--- config.mk ---
export PLATFORM = asap7
export DESIGN_NAME = mem_write
export DESIGN_NICKNAME = d
export VERILOG_FILES = /design/src/rtl/mem_spi_pkg.sv /design/src/rtl/spi_clk_gen.sv /design/src/rtl/mem_write.sv
export SDC_FILE = /design/constraint.sdc
export NUM_CORES = 1
export LEC_CHECK = 0
export BUFFER_PORTS_ARGS = -buffer_cell BUFx3_ASAP7_75t_R
export CAP_MARGIN = 20
export CELL_PAD_IN_SITES_DETAIL_PLACEMENT = 0
export CELL_PAD_IN_SITES_GLOBAL_PLACEMENT = 1
export CORE_MARGIN = 1.2
export CORE_UTILIZATION = 45
export CORNER = TC
export DETAILED_ROUTE_END_ITERATION = 12
export HOLD_SLACK_MARGIN = 5.0
export PLACE_DENSITY = 0.83
export SLEW_MARGIN = 20
export SYNTH_ARGS = -nofsm -noshare
export SYNTH_HDL_FRONTEND = slang
export SYNTH_HIERARCHICAL = 1
export SYNTH_MINIMUM_KEEP_SIZE = 0
export SYNTH_SLANG_ARGS = --single-unit
--- constraint.sdc ---
# times in ps, capacitances in fF
create_clock -name clk -period 670 [get_ports clk]
set_clock_uncertainty 15 [all_clocks]
set_input_delay 33.5 -clock clk [delete_from_list [all_inputs] [get_ports clk]]
set_output_delay 33.5 -clock clk [all_outputs]
set_load 5 [all_outputs]
--- src/rtl/mem_spi_pkg.sv ---
// rtl/mem_spi_pkg.sv - shared SPI flash opcodes, status bit and state encodings
package mem_spi_pkg;

  localparam logic [7:0] SPI_OP_WREN = 8'h06;
  localparam logic [7:0] SPI_OP_PP   = 8'h02;
  localparam logic [7:0] SPI_OP_RDSR = 8'h05;
  localparam logic [7:0] SPI_OP_READ = 8'h03;

  localparam int STATUS_WIP_BIT = 0;

  localparam logic [6:0] BITS_WREN = 7'd8;
  localparam logic [6:0] BITS_PROG = 7'd64;
  localparam logic [6:0] BITS_POLL = 7'd16;

  typedef enum logic [1:0] {
    CG_IDLE,
    CG_ACTIVE,
    CG_TAIL
  } clk_gen_state_e;

  typedef enum logic [2:0] {
    WR_IDLE,
    WR_WREN,
    WR_PROG,
    WR_POLL,
    WR_DONE,
    WR_ERROR
  } wr_state_e;

endpackage

--- src/rtl/spi_clk_gen.sv ---
// rtl/spi_clk_gen.sv - chip-select framing and divided SPI mode-0 clock
module spi_clk_gen
  import mem_spi_pkg::*;
#(
  parameter int CLK_DIV_LOG2 = 2,
  parameter int CS_SETUP     = 5,
  parameter int CS_HOLD      = 8
) (
  input  logic           clk,
  input  logic           rst_n,
  input  clk_gen_state_e mode,
  output logic           sclk,
  output logic           cs,
  output logic           rise,
  output logic           fall,
  output logic           tail_done
);

  localparam int CW   = 16;
  localparam int HALF = 2 ** (CLK_DIV_LOG2 - 1);

  clk_gen_state_e          mode_q;
  logic [CW-1:0]           cnt;
  logic [CW-1:0]           n;
  logic [CLK_DIV_LOG2-1:0] ph;

  // n = cycles spent in the current mode, 0 on the first cycle after a mode change
  assign n  = (mode != mode_q) ? '0 : cnt;
  assign ph = n[CLK_DIV_LOG2-1:0] - CS_SETUP[CLK_DIV_LOG2-1:0];

  always_ff @(posedge clk) begin
    if (!rst_n) begin
      mode_q <= CG_IDLE;
      cnt    <= '0;
    end else begin
      mode_q <= mode;
      cnt    <= (n == '1) ? n : n + 1'b1;
    end
  end

  always_comb begin
    cs        = 1'b1;
    sclk      = 1'b0;
    rise      = 1'b0;
    fall      = 1'b0;
    tail_done = 1'b0;
    case (mode)
      CG_ACTIVE: begin
        cs = 1'b0;
        if (n >= CW'(CS_SETUP)) begin
          sclk = ~ph[CLK_DIV_LOG2-1];
          rise = (ph == '0);
          fall = (ph == HALF[CLK_DIV_LOG2-1:0]);
        end
      end
      CG_TAIL: begin
        // TAIL starts one cycle after the last falling edge, hence the -1 on both marks
        cs        = (n >= CW'(CS_HOLD - 1));
        tail_done = (n == CW'(2 * CS_HOLD - 2));
      end
      default: ;
    endcase
  end

endmodule

--- src/rtl/mem_write.sv ---
// rtl/mem_write.sv - SPI flash word writer: WREN, PAGE PROGRAM, then RDSR polling until WIP clears
module mem_write
  import mem_spi_pkg::*;
#(
  parameter int CLK_DIV_LOG2 = 2,
  parameter int CS_SETUP     = 5,
  parameter int CS_HOLD      = 8,
  parameter int POLL_LIMIT   = 1024
) (
  input  logic        clk,
  input  logic        rst_n,
  input  logic        miso,
  output logic        sclk,
  output logic        mosi,
  output logic        cs,
  input  logic [23:0] target_address,
  input  logic [31:0] write_data,
  input  logic        start_write,
  output logic        write_done,
  output logic        write_error
);

  localparam int PCW = $clog2(POLL_LIMIT) + 1;

  wr_state_e      state;
  wr_state_e      state_nxt;
  clk_gen_state_e cg_mode;
  logic           in_tail;
  logic           frame_active;
  logic           frame_end;
  logic           sclk_rise;
  logic           sclk_fall;
  logic           tail_done;
  logic           poll_more;
  logic           unused_status;
  logic [63:0]    tx;
  logic [7:0]     rx;
  logic [6:0]     bits_left;
  logic [PCW-1:0] poll_count;
  logic [23:0]    addr_q;
  logic [31:0]    data_q;

  assign frame_active  = (state == WR_WREN) || (state == WR_PROG) || (state == WR_POLL);
  assign cg_mode       = !frame_active ? CG_IDLE : (in_tail ? CG_TAIL : CG_ACTIVE);
  assign frame_end     = frame_active && in_tail && tail_done;
  assign poll_more     = (int'(poll_count) + 1) < POLL_LIMIT;
  assign unused_status = ^rx;

  spi_clk_gen #(
    .CLK_DIV_LOG2(CLK_DIV_LOG2),
    .CS_SETUP    (CS_SETUP),
    .CS_HOLD     (CS_HOLD)
  ) u_clk_gen (
    .clk      (clk),
    .rst_n    (rst_n),
    .mode     (cg_mode),
    .sclk     (sclk),
    .cs       (cs),
    .rise     (sclk_rise),
    .fall     (sclk_fall),
    .tail_done(tail_done)
  );

  assign mosi        = !cs ? tx[63] : 1'b0;
  assign write_done  = start_write && (state == WR_DONE);
  assign write_error = start_write && (state == WR_ERROR);

  always_ff @(posedge clk) begin
    if (!rst_n) state <= WR_IDLE;
    else        state <= state_nxt;
  end

  always_comb begin
    state_nxt = state;
    if (!start_write) begin
      state_nxt = WR_IDLE;
    end else begin
      case (state)
        WR_IDLE: state_nxt = WR_WREN;
        WR_WREN: if (frame_end) state_nxt = WR_PROG;
        WR_PROG: if (frame_end) state_nxt = WR_POLL;
        WR_POLL: begin
          if (frame_end) begin
            if (!rx[STATUS_WIP_BIT]) state_nxt = WR_DONE;
            else if (!poll_more)     state_nxt = WR_ERROR;
          end
        end
        default: ;
      endcase
    end
  end

  // Each frame end preloads the next frame's shift register; a repeated POLL reuses RDSR
  always_ff @(posedge clk) begin
    if (!rst_n) begin
      tx         <= '0;
      rx         <= '0;
      bits_left  <= '0;
      poll_count <= '0;
      in_tail    <= 1'b0;
      addr_q     <= '0;
      data_q     <= '0;
    end else if (state == WR_IDLE) begin
      in_tail <= 1'b0;
      if (start_write) begin
        addr_q    <= target_address;
        data_q    <= write_data;
        tx        <= {SPI_OP_WREN, 56'd0};
        bits_left <= BITS_WREN;
      end
    end else if (frame_end) begin
      in_tail   <= 1'b0;
      bits_left <= (state == WR_WREN) ? BITS_PROG : BITS_POLL;
      if (state == WR_WREN) tx <= {SPI_OP_PP, addr_q, data_q};
      else                  tx <= {SPI_OP_RDSR, 56'd0};
      if (state == WR_PROG)
        poll_count <= '0;
      else if (state == WR_POLL && poll_count != '1)
        poll_count <= poll_count + 1'b1;
    end else if (frame_active && !in_tail) begin
      if (sclk_rise) rx <= {rx[6:0], miso};
      if (sclk_fall) begin
        tx        <= {tx[62:0], 1'b0};
        bits_left <= bits_left - 7'd1;
        if (bits_left == 7'd1) in_tail <= 1'b1;
      end
    end
  end

endmodule

# Word-level counts from Yosys, hierarchy flattened
# Cells that the tools add are included.
dict set report totals {
  in_bits 60
  wordCells 96
  reg_bits 161
}
dict set report classes {
  n_addsub 5
  eq_ne 18
  order_cmp 3
  n_bitwise 4
  reduce_logical 23
  muxes 33
}
# op n
set ops {}
lappend ops {{two-way mux 64 bit} 5}
lappend ops {{two-way mux 59 bit} 1}
lappend ops {{two-way mux 7 bit} 6}
lappend ops {{greater-or-equal comparator 16 x 3 -> 1 bit, second input constant} 2}
lappend ops {{two-way mux 16 bit} 2}
lappend ops {{two-way mux 11 bit} 2}
lappend ops {{adder 16 x 1 -> 16 bit, second input constant} 1}
lappend ops {{equality test 16 bit, second input constant} 1}
lappend ops {{equality test 16 x 4 -> 1 bit, second input constant} 1}
lappend ops {{two-way mux 3 bit} 5}
lappend ops {{adder 11 x 1 -> 12 bit, second input constant} 1}
lappend ops {{< comparator 12 x 11 -> 1 bit, second input constant} 1}
lappend ops {{one-hot mux 3 bit (4 select lines)} 1}
lappend ops {{adder 11 x 1 -> 11 bit, second input constant} 1}
lappend ops {{!= test 11 bit, second input constant} 1}
lappend ops {{AND reduction 3 bit} 3}
lappend ops {{two-way mux 1 bit} 8}
lappend ops {{!= test 2 bit, second input constant} 4}
lappend ops {{equality test 7 x 1 -> 1 bit, second input constant} 1}
lappend ops {{subtractor 7 x 1 -> 7 bit, second input constant} 1}
lappend ops {{equality test 3 x 2 -> 1 bit, second input constant} 2}
lappend ops {{equality test 3 bit, second input constant} 2}
lappend ops {{logical AND 1 bit} 6}
lappend ops {{nonzero test 3 bit} 2}
lappend ops {{19 further kinds} 26}

# Longest topological paths before layout
# Gate-level depths: netlist of the first run.
dict set report logic_depth {
  ltp_word 14
  depth_mapped 17
  mapped_depth_nobuf 12
}

# Modules after synthesis
# The synthesis of the first run kept the hierarchy.
# module cells_each area_per_inst_um2 n_inst
set modules_own_cells {}
lappend modules_own_cells {mem_write 707 96.972 1}
lappend modules_own_cells {spi_clk_gen 130 16.577 1}

# Least setup slack after synthesis of the first run
# OpenSTA, ideal clock, no wires.
dict set report synth_timing {
  path_type {register to register}
  startpoint {register state[2]}
  endpoint {register bits_left[3]}
  t_required_ps 634.9
  arrival_time_ps 484.6
  period_less_slack_ps 519.7
  slack_ps 150.3
  path_buffers 5
  setup_time_ps 20.1
  stages_incl_launch_ff 16
  path_cell_list {DFFHQNx1 -> BUFx2 -> AND3x1 -> BUFx2 -> XNOR2x2 -> OR2x2 -> BUFx2 -> OR3x1 -> AOI211x1 -> AND3x1 -> AND2x2 -> AO21x1 -> AO21x1 -> BUFx3 -> BUFx3 -> OA211x2}
}
dict set report synth_via {
  elab_chain_cells 12
}
# element line_no
set synth_lines {}
lappend synth_lines {{from (decl)} mem_write.sv:25} ;# wr_state_e state;
lappend synth_lines {{from (signal assigned)} mem_write.sv:70} ;# else state <= state_nxt;
lappend synth_lines {{equality test 3 x 1 -> 1 bit / equality test 3 x 2 -> 1 bit (equally long branches)} mem_write.sv:43} ;# assign frame_active = (state == WR_WREN) || (state == WR_PROG) || (state == WR_POLL);
lappend synth_lines {{logical OR 1 bit} mem_write.sv:43}
lappend synth_lines {{logical OR 1 bit *} mem_write.sv:43}
lappend synth_lines {{two-way mux 2 bit *} mem_write.sv:44} ;# assign cg_mode = !frame_active ? CG_IDLE : (in_tail ? CG_TAIL : CG_ACTIVE);
lappend synth_lines {{net cg_mode[0]} mem_write.sv:27} ;# clk_gen_state_e cg_mode;
lappend synth_lines {{parallel branches: the longest is 5 deep, another holds greater-or-equal comparator 16 x 3 -> 1 bit} -}
lappend synth_lines {{two-way mux 1 bit *} spi_clk_gen.sv:47} ;# case (mode)
lappend synth_lines {{net sclk_fall} mem_write.sv:32} ;# logic sclk_fall;
lappend synth_lines {{nonzero test 3 bit (no source line) *} -}
lappend synth_lines {{AND reduction 3 bit (no source line) *} -}
lappend synth_lines {{to (signal assigned)} mem_write.sv:113} ;# bits_left <= (state == WR_WREN) ? BITS_PROG : BITS_POLL;
lappend synth_lines {{to (signal assigned)} mem_write.sv:124} ;# bits_left <= bits_left - 7'd1;
lappend synth_lines {{to (decl)} mem_write.sv:38} ;# logic [6:0] bits_left;
# Mark *: on every way through the listed nets, which the timed path passes.
# A chain may end at the register's enable or synchronous reset.

# Final worst setup path of the first run
dict set report layout_timing {
  startpoint {register state[0]}
  endpoint {register tx[19]}
}
dict set report layout_via {
  elab_chain_cells 12
}
# element line_no
set layout_lines {}
lappend layout_lines {{equality test 3 x 1 -> 1 bit / equality test 3 x 2 -> 1 bit (equally long branches)} mem_write.sv:43}
lappend layout_lines {{logical OR 1 bit} mem_write.sv:43}
lappend layout_lines {{logical OR 1 bit *} mem_write.sv:43}
lappend layout_lines {{two-way mux 2 bit *} mem_write.sv:44}
lappend layout_lines {{parallel branches: the longest is 5 deep, another holds greater-or-equal comparator 16 x 3 -> 1 bit} -}
lappend layout_lines {{two-way mux 1 bit *} spi_clk_gen.sv:47}
lappend layout_lines {{net sclk_fall} mem_write.sv:32}
lappend layout_lines {{nonzero test 3 bit (no source line) *} -}
lappend layout_lines {{AND reduction 3 bit (no source line) *} -}
lappend layout_lines {{to (signal assigned)} mem_write.sv:108} ;# tx <= {SPI_OP_WREN, 56'd0};
lappend layout_lines {{to (signal assigned)} mem_write.sv:114} ;# if (state == WR_WREN) tx <= {SPI_OP_PP, addr_q, data_q};
lappend layout_lines {{to (signal assigned)} mem_write.sv:115} ;# else tx <= {SPI_OP_RDSR, 56'd0};
lappend layout_lines {{to (decl)} mem_write.sv:36} ;# logic [63:0] tx;
# Marks and branches as above.

==> results.md, run 1 <==
* Status: complete, no violations
* # DRC at 0
* Hold Fails Final Rpt at 0
* Commonest cells in the netlist: 161 x DFFHQNx1, 87 x INVx1, 70 x OA211x2
* Final non-filler cell total at 1163
* Slew HR at 26.6%
* WHS at 7.87 ps
* Die ar. at 334 um2
* Critical path fanouts, max at 29
* First-pass GRT wire length at 3560 um
* Area share of the largest cell type after synthesis at 41.3%
* Max-Cap Viols at 0
* Vias/cell at 7.12
* Final setup TNS at 0 ps
* Critical Path RT at 732 ps
* Design Area, Final at 136 um2
* CP max stage cell: DFFHQNx1
* Final WS setup at 65.0 ps
* Critical path class: flop to flop
* Distinct cells, synth at 36
* Row Count at 58
* Initial Util at 45.8%
* Final-report setup violation count at 0
* Post-CTS Setup Inserts at 0
* GRT Util Overall at 7.75%
* Crit path max-delay family: simple AND/OR/NAND/NOR gates
* Buf/Inv on CP at 1
* Post-CTS sizing at 0
* Placer Congestion at 0.536
* Worst IR Drop VDD at 3.51 mV
* Post-synthesis net count at 897
* CTS max path bufs at 2
* Unrepaired setup endpoints after global routing: false
* Antenna Nets Post-Route at 0
* Cts bufs inserted at 17
* PD cells at 4900 nW/um2
* GRT Residual Overflow at 0
* Count leader, synth: DFFHQNx1
* Detailed Route Iter0 Violations at 260
* CP max stage delay at 83 ps
* Wire per inst at 1.86 um
* Mapped Cells at 837
* Post-synthesis sequential area ratio at 41.3%
* LEAKAGE at 127 nW
* CTS H-tree lvls at 4
* Slew @ Worst Pin at 235 ps
* Vias in the first global route at 7897
* Die Y at 18.3 um
* Critical Path Source Type: flop
* Core Region at 248 um2
* Core Util, Final at 54.8%
* CTS Hold Bufs at 175
* Worst Path Arrival at 668 ps
* Clk slew on worst S/H paths at 18 ps
* DP Area at 117 um2
* CP endpoint kind: flop
* Setup slack, reg-to-reg at 65 ps
* Synth Cell Area at 114 um2
* Stages on worst setup path at 13
* Critical Path End: tx[19]$_SDFFE_PN0P_
* Share of cells above drive strength 1 at 45.4%
* Number of inserted diodes at 0
* Layout Nets at 1094
* Post-synth top flop: DFFHQNx1
* Clock Latency Late Sink at 89 ps
* WL final at 2160 um
* Die Wd at 18.3 um
* Final Power at 0.665 mW
* Largest net degree at the start of global routing at 92
* Post-synthesis register bit count at 161
* CTS tree: built
* Async set-reset flop share out of synthesis at 0%
* Top-level I/O count at 65
* Synth Area per Inst at 0.136 um2
* Post-DP HPWL at 1230 um
* CP Cell Sequence: NAND2x2 > AND3x1 > XNOR2x2 > OR2x2 > OR3x1 > AOI211x1 > AND3x1 > AND2x2 > AO21x1 > AOI21x1 > BUFx3 > AO32x1 > AND2x2
* First-pass DRT Iterations at 4
* Placed Cells incl. Taps at 956
* FF-to-FF End: tx[19]$_SDFFE_PN0P_
* Dominant cells by area after synthesis: DFFHQNx1 41%, OAI22x1 7.2%, OA211x2 7.2%, AO32x1 6.1%, AND2x2 5.3%
* F_max at 1650 MHz
* Fin. max-slew vios at 0
* Count of input and output buffers at 64
* Dpl ws at 75.4 ps
* Via count at 8278
* Worst min path class: input pin to flop
* R2r worst-path depth at 13
* Root Driver: BUFx4
* Layout Area Growth over Synthesis at 19.6%
* FF-to-FF Start: state[0]$_SDFFE_PN0P_
* Yosys warns at 33
* Part of the cycle the worst path needs at 90.3%
* Minimum clock period at 605 ps
* Crit path launch: state[0]$_SDFFE_PN0P_
* Cell taking the most area after synthesis: DFFHQNx1
* # clock sinks at 161
-- kinds of logic (layout without fill, tap and decap cells) --
family	count (synthesis)	in the layout	synth area share (%)
flip-flops	161	161	41.3
AO/OA/AOI/OAI	242	242	25.8
AND/OR/NAND/NOR	259	259	21.1
buffers and inverters	161	371	9.76
XOR/XNOR	14	14	1.98
-- cell usage in the layout (no fill, tap or decap), drive strengths merged --
cell type and n:
AND2 70, AND3 27, AND4 15, AND5 3
AO21 16, AO32 59, AOI21 5, AOI211 3
BUF 272, CKINVDC 2, DFFHQN 161, INV 97
NAND2 68, NAND3 1, NOR2 11, NOR3 3
OA21 21, OA211 70, OAI21 12, OAI22 56
OR2 8, OR3 27, OR4 20, OR5 6
XNOR2 8, XOR2 6
-- power by group --
| group | leakage (nW) | internal [mW] | switching, mW |
|---|---|---|---|
| Clock | 8.87 | 0.162 | 0.127 |
| Sequential | 35.7 | 0.296 | 0.00973 |
| Combinational | 81.9 | 0.0403 | 0.0308 |
-- final cells by class --
class / count / area (um2)
flip-flops and latches: 161 / 46.9
clock buffers: 21 / 4.75
clock inverters: 11 / 1.68
repair buffers: 251 / 19.7
fillers: 1241 / 112
multi-input cells: 515 / 55.5
inverters: 88 / 3.86
well taps: 116 / 3.38
-- flip-flops by register name (all words and copies together) (netlist names) --
register / flops
addr_q: 24
bits_left: 7
data_q: 32
in_tail: 1
poll_count: 11
rx: 1
state: 3
tx: 64
u_clk_gen/cnt: 16
u_clk_gen/mode_q: 2
-- worst min-delay path by stage --
| stage | start | end | slack [ps] | cells after the start |
|---|---|---|---|---|
| 2_1_floorplan | start_write | state[2]$_SDFFE_PN0P_ | 24 | 2 |
| 3_3_place_gp | poll_count[9]$_SDFFE_PN0P_ | poll_count[9]$_SDFFE_PN0P_ | 44 | 1 |
| 3_5_place_dp | poll_count[9]$_SDFFE_PN0P_ | poll_count[9]$_SDFFE_PN0P_ | 44 | 1 |
| 4_1_cts | start_write | state[2]$_SDFFE_PN0P_ | 6 | 6 |
| 5_1_grt | start_write | state[0]$_SDFFE_PN0P_ | 6 | 4 |
| 6_report | start_write | state[0]$_SDFFE_PN0P_ | 8 | 4 |
-- worst min-delay path: cells and delay by family --
| kind | cells | cell delay [ps] |
|---|---|---|
| buffers and inverters | 2 | 34 |
| AND/OR/NAND/NOR | 1 | 21 |
| AO/OA/AOI/OAI | 1 | 34 |
-- per-layer routing --
layer	GRT usage [%]	vias up	wire, um
M6	0	0	0
M3	15.1	424	1050
M5	2.39	2	70
M1	-	3399	-
M7	0	-	0
M4	1.97	60	173
M2	18.4	4393	867
No activity file was read; power rests on OpenSTA's default activity.
==> run 2, diff against run 1 <==
--- a/config.mk
+++ b/config.mk
@@ -5,7 +5,6 @@
 export SDC_FILE = /design/constraint.sdc
 export NUM_CORES = 1
 export LEC_CHECK = 0
-export BUFFER_PORTS_ARGS = -buffer_cell BUFx3_ASAP7_75t_R
 export CAP_MARGIN = 20
 export CELL_PAD_IN_SITES_DETAIL_PLACEMENT = 0
 export CELL_PAD_IN_SITES_GLOBAL_PLACEMENT = 1
@@ -13,8 +12,10 @@
 export CORE_UTILIZATION = 45
 export CORNER = TC
 export DETAILED_ROUTE_END_ITERATION = 12
+export DONT_BUFFER_PORTS = 1
 export HOLD_SLACK_MARGIN = 5.0
-export PLACE_DENSITY = 0.83
+export PLACE_DENSITY = 0.8
+export REMOVE_ABC_BUFFERS = 1
 export SLEW_MARGIN = 20
 export SYNTH_ARGS = -nofsm -noshare
 export SYNTH_HDL_FRONTEND = slang
==> results.md, run 2 (same netlist as run 1, synthesis figures left out) <==
* Setup slack, reg-to-reg at 41 ps (-24 ps)
* Dpl ws at 47.7 ps (-27.7 ps)
* Combinational Power Share at 11.2% (+0.5 points)
* CTS max path bufs at 2 (unchanged)
* GRT Residual Overflow at 0 (unchanged)
* Largest register FFs at 64 (unchanged)
* Largest net degree at the start of global routing at 157 (+71%)
* Cts bufs inserted at 17 (unchanged)
* Final setup TNS at 0 ps (unchanged)
* Row Count at 58 (unchanged)
* Post-DP HPWL at 1190 um (-3.4%)
* DP Area at 111 um2 (-4.9%)
* Regs by FF count: tx x64, data_q x32, addr_q x24
* Number of inserted diodes at 0 (unchanged)
* Vias in the first global route at 7544 (-4.5%)
* Register Area at 46.9 um2 (unchanged)
* # DRC at 0 (unchanged)
* WHS at 8.07 ps (+0.198 ps)
* Crit path launch: state[0]$_SDFFE_PN0P_
* Clock Latency Late Sink at 85 ps (-4 ps)
* Critical Path RT at 725 ps (-8 ps)
* Final WS setup at 40.8 ps (-24.2 ps)
* First-pass GRT wire length at 3490 um (-1.9%)
* Core Region at 248 um2 (unchanged)
* Critical Path Source Type: flop
* Slew @ Worst Pin at 262 ps (+27.1 ps)
* Die Y at 18.3 um (unchanged)
* Detailed Route Iter0 Violations at 246 (-5.4%)
* First-pass DRT Iterations at 5 (+1)
* Post-CTS Setup Inserts at 0 (unchanged)
* Status: complete, no violations
* Sequential power share at 49.0% (+3.1 points)
* CTS H-tree lvls at 4 (unchanged)
* Unrepaired setup endpoints after global routing: false
* Final-report setup violation count at 0 (unchanged)
* Wire per inst at 1.87 um (+0.70%)
* Vias/cell at 7.13 (+0.16%)
* P_sw at 0.165 mW (-1.5%)
* Max-Cap Viols at 0 (unchanged)
* Fin. max-slew vios at 0 (unchanged)
* Critical path fanouts, max at 21 (-28%)
* Multi-input logic area at 55.5 um2 (unchanged)
* Antenna Nets Post-Route at 0 (unchanged)
* Critical Path End: tx[59]$_SDFFE_PN0P_
* Via count at 8241 (-0.45%)
* M3 GRT Util at 14.2% (-0.90 points)
* GRT M2 Usage at 18.5% (+0.095 points)
* Worst Path Arrival at 684 ps (+17 ps)
* Clock network power share at 39.8% (-3.6 points)
* LEAKAGE at 123 nW (-3.0%)
* Worst min path class: input pin to flop
* WL final at 2160 um (about the same)
* Die Wd at 18.3 um (unchanged)
* Hold Path Stages at 2 (-2)
* Critical path class: flop to flop
* R2r worst-path depth at 13 (unchanged)
* Commonest non-fill, non-tap cell in the layout: BUFx2
* Root Driver: BUFx4
* PD cells at 4630 nW/um2 (-5.5%)
* Minimum clock period at 629 ps (+24.2 ps)
* Placer Congestion at 0.514 (-4.0%)
* Final Power at 0.623 mW (-6.3%)
* Largest register by flop count: tx
* F_max at 1590 MHz (-3.8%)
* Core Util, Final at 54.4% (-0.46 points)
* Layout Area Growth over Synthesis at 18.6%
* P_int at 0.458 mW (-7.9%)
* GRT Util Overall at 7.59% (-0.16 points)
* Layout Nets at 1088 (-0.55%)
* CP endpoint kind: flop
* FF-to-FF Start: state[0]$_SDFFE_PN0P_
* Most frequent cells in the layout: 232 x BUFx2, 161 x DFFHQNx1, 87 x INVx1
* Worst IR Drop VDD at 2.32 mV (-34%)
* Switching share of power at 26.5% (+1.3 points)
* Hold Fails Final Rpt at 0 (unchanged)
* Gr busiest metal: M2
* Part of the cycle the worst path needs at 93.9% (+3.6 points)
* Share of cells above drive strength 1 at 45.0% (-0.37 points)
* M4 usage at 2.65% (+0.69 points)
* Slew HR at 18.2% (-8.5 points)
* # clock sinks at 161 (unchanged)
* Final non-filler cell total at 1156 (-0.60%)
* CTS tree: built
* Count of input and output buffers at 0 (-100%)
* FF-to-FF End: tx[59]$_SDFFE_PN0P_
* Initial Util at 45.8% (unchanged)
* Top-level I/O count at 65 (unchanged)
* Placed Cells incl. Taps at 891 (-6.8%)
* Fill cell count at 1151 (-7.3%)
* Clk slew on worst S/H paths at 18 ps (about the same)
* Die ar. at 334 um2 (unchanged)
* Design Area, Final at 135 um2 (-0.84%)
==> run 2: cell count changes in the layout (fill, tap and decap cells not counted) <==
cell	before	now
CKINVDCx6p67	1	2
CKINVDCx8	0	1
BUFx24	3	1
CKINVDCx5p33	1	3
BUFx6f	3	5
INVx3	2	4
INVx6	4	1
INVx8	2	1
BUFx2	176	232
BUFx3	72	6
BUFx8	0	1
==> run 2: layout make-up <==
type                    instances  share of cell area [%]
multi-input cells             515                    41.2
repair buffers                245                    13.9
well taps                     116                    2.51
inverters                      88                    2.87
flip-flops and latches        161                    34.9
clock buffers                  18                    2.65
clock inverters                13                    1.96
==> run 2: layer usage <==
| layer | part of all wire [%] | wire length, um |
|---|---|---|
| M4 | 7.5 | 163 |
| M5 | 2.5 | 53 |
| M3 | 48 | 1030 |
| M7 | 0 | 0 |
| M6 | 0 | 0 |
| M2 | 42 | 914 |
==> run 2: worst min-delay path by stage <==
stage,from,endpoint
after detailed placement,start_write,state[2]$_SDFFE_PN0P_
after global placement,start_write,state[2]$_SDFFE_PN0P_
after global routing,start_write,state[0]$_SDFFE_PN0P_
after CTS,write_data[3],data_q[3]$_SDFFE_PN0P_
final,rst_n,tx[15]$_SDFFE_PN0P_
after floorplan,rst_n,in_tail$_SDFFE_PP0P_
==> run 2: what timing repair did <==
action | CTS | global route
endpoints found under the setup margin | 0 | 0
hold buffers | 185 | 48
endpoints found under the hold margin | 161 | 24
==> run 2: worst max-delay path, stage by stage, from the launching register on <==
cell and delay (ps):
DFFHQNx1 83, NAND2x2 32, AND3x1 47, XNOR2x2 59, OR2x2 47, OR3x1 37
AOI211x1 24, AND3x1 33, AND2x2 22, AO21x1 22, BUFx3 36, AO21x1 83
AND3x1 43, OA21x2 22
==> run 2: power groups by stage <==
stage	clock network (mW)	logic (mW)	registers (mW)
floorplan	0	0.0382	0.314
global placement	0	0.0389	0.316
detailed placement	0	0.0391	0.315
CTS	0.251	0.0633	0.306
global route	0.259	0.0730	0.306
finish	0.248	0.0695	0.306
==> run 3, diff against run 2 <==
--- a/config.mk
+++ b/config.mk
@@ -5,16 +5,15 @@
 export SDC_FILE = /design/constraint.sdc
 export NUM_CORES = 1
 export LEC_CHECK = 0
-export CAP_MARGIN = 20
+export BUFFER_PORTS_ARGS = -buffer_cell BUFx3_ASAP7_75t_R
 export CELL_PAD_IN_SITES_DETAIL_PLACEMENT = 0
 export CELL_PAD_IN_SITES_GLOBAL_PLACEMENT = 1
 export CORE_MARGIN = 1.2
 export CORE_UTILIZATION = 45
 export CORNER = TC
 export DETAILED_ROUTE_END_ITERATION = 12
-export DONT_BUFFER_PORTS = 1
 export HOLD_SLACK_MARGIN = 5.0
-export PLACE_DENSITY = 0.8
+export PLACE_DENSITY = 0.83
 export REMOVE_ABC_BUFFERS = 1
 export SLEW_MARGIN = 20
 export SYNTH_ARGS = -nofsm -noshare
==> results.md, run 3 (same netlist as run 1, synthesis figures left out) <==
* Status: complete, no violations
* Fin. max-slew vios at 0 (unchanged)
* Crit path launch: state[1]$_SDFFE_PN0P_
* Hold Path Stages at 5 (+3)
* Via count at 8333 (+1.1%)
* Worst min path class: input pin to flop
* Hold Fails Final Rpt at 0 (unchanged)
* Die ar. at 334 um2 (unchanged)
* FF-to-FF Start: state[1]$_SDFFE_PN0P_
* Placed Cells incl. Taps at 953 (+7.0%)
* Largest register by flop count: tx
* CTS tree: built
* WL final at 2140 um (-1.1%)
* CTS max path bufs at 2 (unchanged)
* Setup slack, reg-to-reg at 64 ps (+23 ps)
* Clock Latency Late Sink at 89 ps (+4 ps)
* Critical path class: flop to flop
* Cts bufs inserted at 17 (unchanged)
* # DRC at 0 (unchanged)
* Number of inserted diodes at 0 (unchanged)
* Regs by FF count: tx x64, data_q x32, addr_q x24
* Hold endpoint: addr_q[13]$_SDFFE_PN0P_
* Worst Path Arrival at 668 ps (-16 ps)
* Largest net degree at the start of global routing at 113 (-28%)
* Combinational Power Share at 11.4% (+0.2 points)
* Layout Nets at 1093 (+0.46%)
* Critical path fanouts, max at 16 (-24%)
* LEAKAGE at 126 nW (+2.5%)
* Layout Area Growth over Synthesis at 19.7%
* Switching share of power at 26.4% (-0.049 points)
* R2r worst-path depth at 13 (unchanged)
* Die Y at 18.3 um (unchanged)
* Row Count at 58 (unchanged)
* Clk slew on worst S/H paths at 19 ps (+2 ps)
* Part of the cycle the worst path needs at 90.5% (-3.4 points)
* Slew @ Worst Pin at 238 ps (-23.6 ps)
* GRT Util Overall at 7.73% (+0.14 points)
* M3 WL at 1030 um (about the same)
* Clock network power share at 40.5% (+0.7 points)
* Final non-filler cell total at 1161 (+0.43%)
* Largest register FFs at 64 (unchanged)
* P_sw at 0.168 mW (+1.6%)
* Commonest non-fill, non-tap cell in the layout: BUFx2
* Vias in the first global route at 7881 (+4.5%)
* Final-report setup violation count at 0 (unchanged)
* Min-Delay Startpoint: target_address[13]
* Vias/cell at 7.18 (+0.68%)
* CP endpoint kind: flop
* DRT M2 WL at 905 um (-0.98%)
* Final setup TNS at 0 ps (unchanged)
* F_max at 1650 MHz (+3.8%)
* Most frequent cells in the layout: 175 x BUFx2, 161 x DFFHQNx1, 87 x INVx1
* CTS H-tree lvls at 4 (unchanged)
* P_int at 0.467 mW (+1.8%)
* Share of cells above drive strength 1 at 45.3% (+0.26 points)
* Critical Path RT at 732 ps (+7 ps)
* Routed wl M4 at 156 um (-4.3%)
* Die Wd at 18.3 um (unchanged)
* Post-CTS sizing at 0
* First-pass DRT Iterations at 4 (-1)
* Sequential power share at 48.1% (-0.9 points)
* Worst IR Drop VDD at 2.43 mV (+4.6%)
* FF-to-FF End: tx[0]$_SDFFE_PN0P_
* Antenna Nets Post-Route at 0 (unchanged)
* Count of input and output buffers at 64 (+64)
* Placer Congestion at 0.515 (+0.19%)
* Slew HR at 25.5% (+7.4 points)
* Minimum clock period at 606 ps (-22.9 ps)
* PD cells at 4670 nW/um2 (+0.89%)
* Post-DP HPWL at 1170 um (-1.4%)
* # clock sinks at 161 (unchanged)
* Wire per inst at 1.84 um (-1.5%)
* Max-Cap Viols at 0 (unchanged)
* First-pass GRT wire length at 3580 um (+2.4%)
* Detailed Route Iter0 Violations at 338 (+37%)
* Critical Path Source Type: flop
* Top-level I/O count at 65 (unchanged)
* Root Driver: BUFx4
* GRT Residual Overflow at 0 (unchanged)
* Unrepaired setup endpoints after global routing: false
* Initial Util at 45.8% (unchanged)
* Core Region at 248 um2 (unchanged)
run 3: metrics by stage:
step | util (%) | area (um2) | hold slack [ps] | power [mW] | setup slack [ps]
final | 54.8 | 136 | 9.14 | 0.635 | 63.7
after global routing | 54.8 | 136 | 5.75 | 0.650 | 43.8
after CTS | 54.5 | 135 | 6.31 | 0.635 | 71.1
after detailed placement | 46.9 | 116 | 44.3 | 0.366 | 77.3
after global placement | 46.9 | 116 | 44.4 | 0.366 | 85.3
after floorplan | - | 106 | 20.4 | 0.352 | -88.2
run 3: worst max-delay path: stages (launching register included):
cell and delay, ps:
DFFHQNx1 88, NAND2x2 38, AND3x1 48, XNOR2x2 59, OR2x2 47, OR3x1 37, AOI211x1 22, AND3x1 32
AND2x2 22, AO21x1 26, AO21x1 78, BUFx3 39, OAI22x1 11, AND2x2 26
run 3: final cells by class:
class | count | area [um2]
inverter | 88 | 3.86
multi-input combinational | 515 | 55.5
tap | 116 | 3.38
sequential | 161 | 46.9
clock buffer | 19 | 3.78
clock inverter | 12 | 2.22
fill | 1255 | 112
timing repair buffer | 250 | 20.2
run 3: repair_timing:
| action | in CTS | in global routing |
|---|---|---|
| endpoints found under the hold margin | 61 | 3 |
| hold buffers | 174 | 1 |
| setup buffers | 0 | 0 |
run 3: worst max path at each step:
stage / slack [ps] / endpoint
6_report: 64 / tx[0]$_SDFFE_PN0P_
4_1_cts: 71 / tx[0]$_SDFFE_PN0P_
3_5_place_dp: 77 / tx[59]$_SDFFE_PN0P_
5_1_grt: 44 / tx[0]$_SDFFE_PN0P_
2_1_floorplan: -88 / tx[60]$_SDFFE_PN0P_
3_3_place_gp: 85 / tx[59]$_SDFFE_PN0P_
run 3: power groups by stage:
stage                     logic (mW)  registers (mW)  clock network (mW)
final                         0.0725           0.305               0.257
after global routing          0.0762           0.305               0.268
after CTS                     0.0701           0.306               0.259
after detailed placement      0.0509           0.315                   0
after global placement        0.0509           0.315                   0
after floorplan               0.0382           0.314                   0
run 3: per-layer routing:
layer	vias up	share of wire (%)	global-route usage, %
M7	-	0	0
M6	0	0	0
M5	0	2.2	1.81
M4	42	7.3	2.47
M3	371	48	14.9
M2	4524	42	18.6
M1	3396	-	-
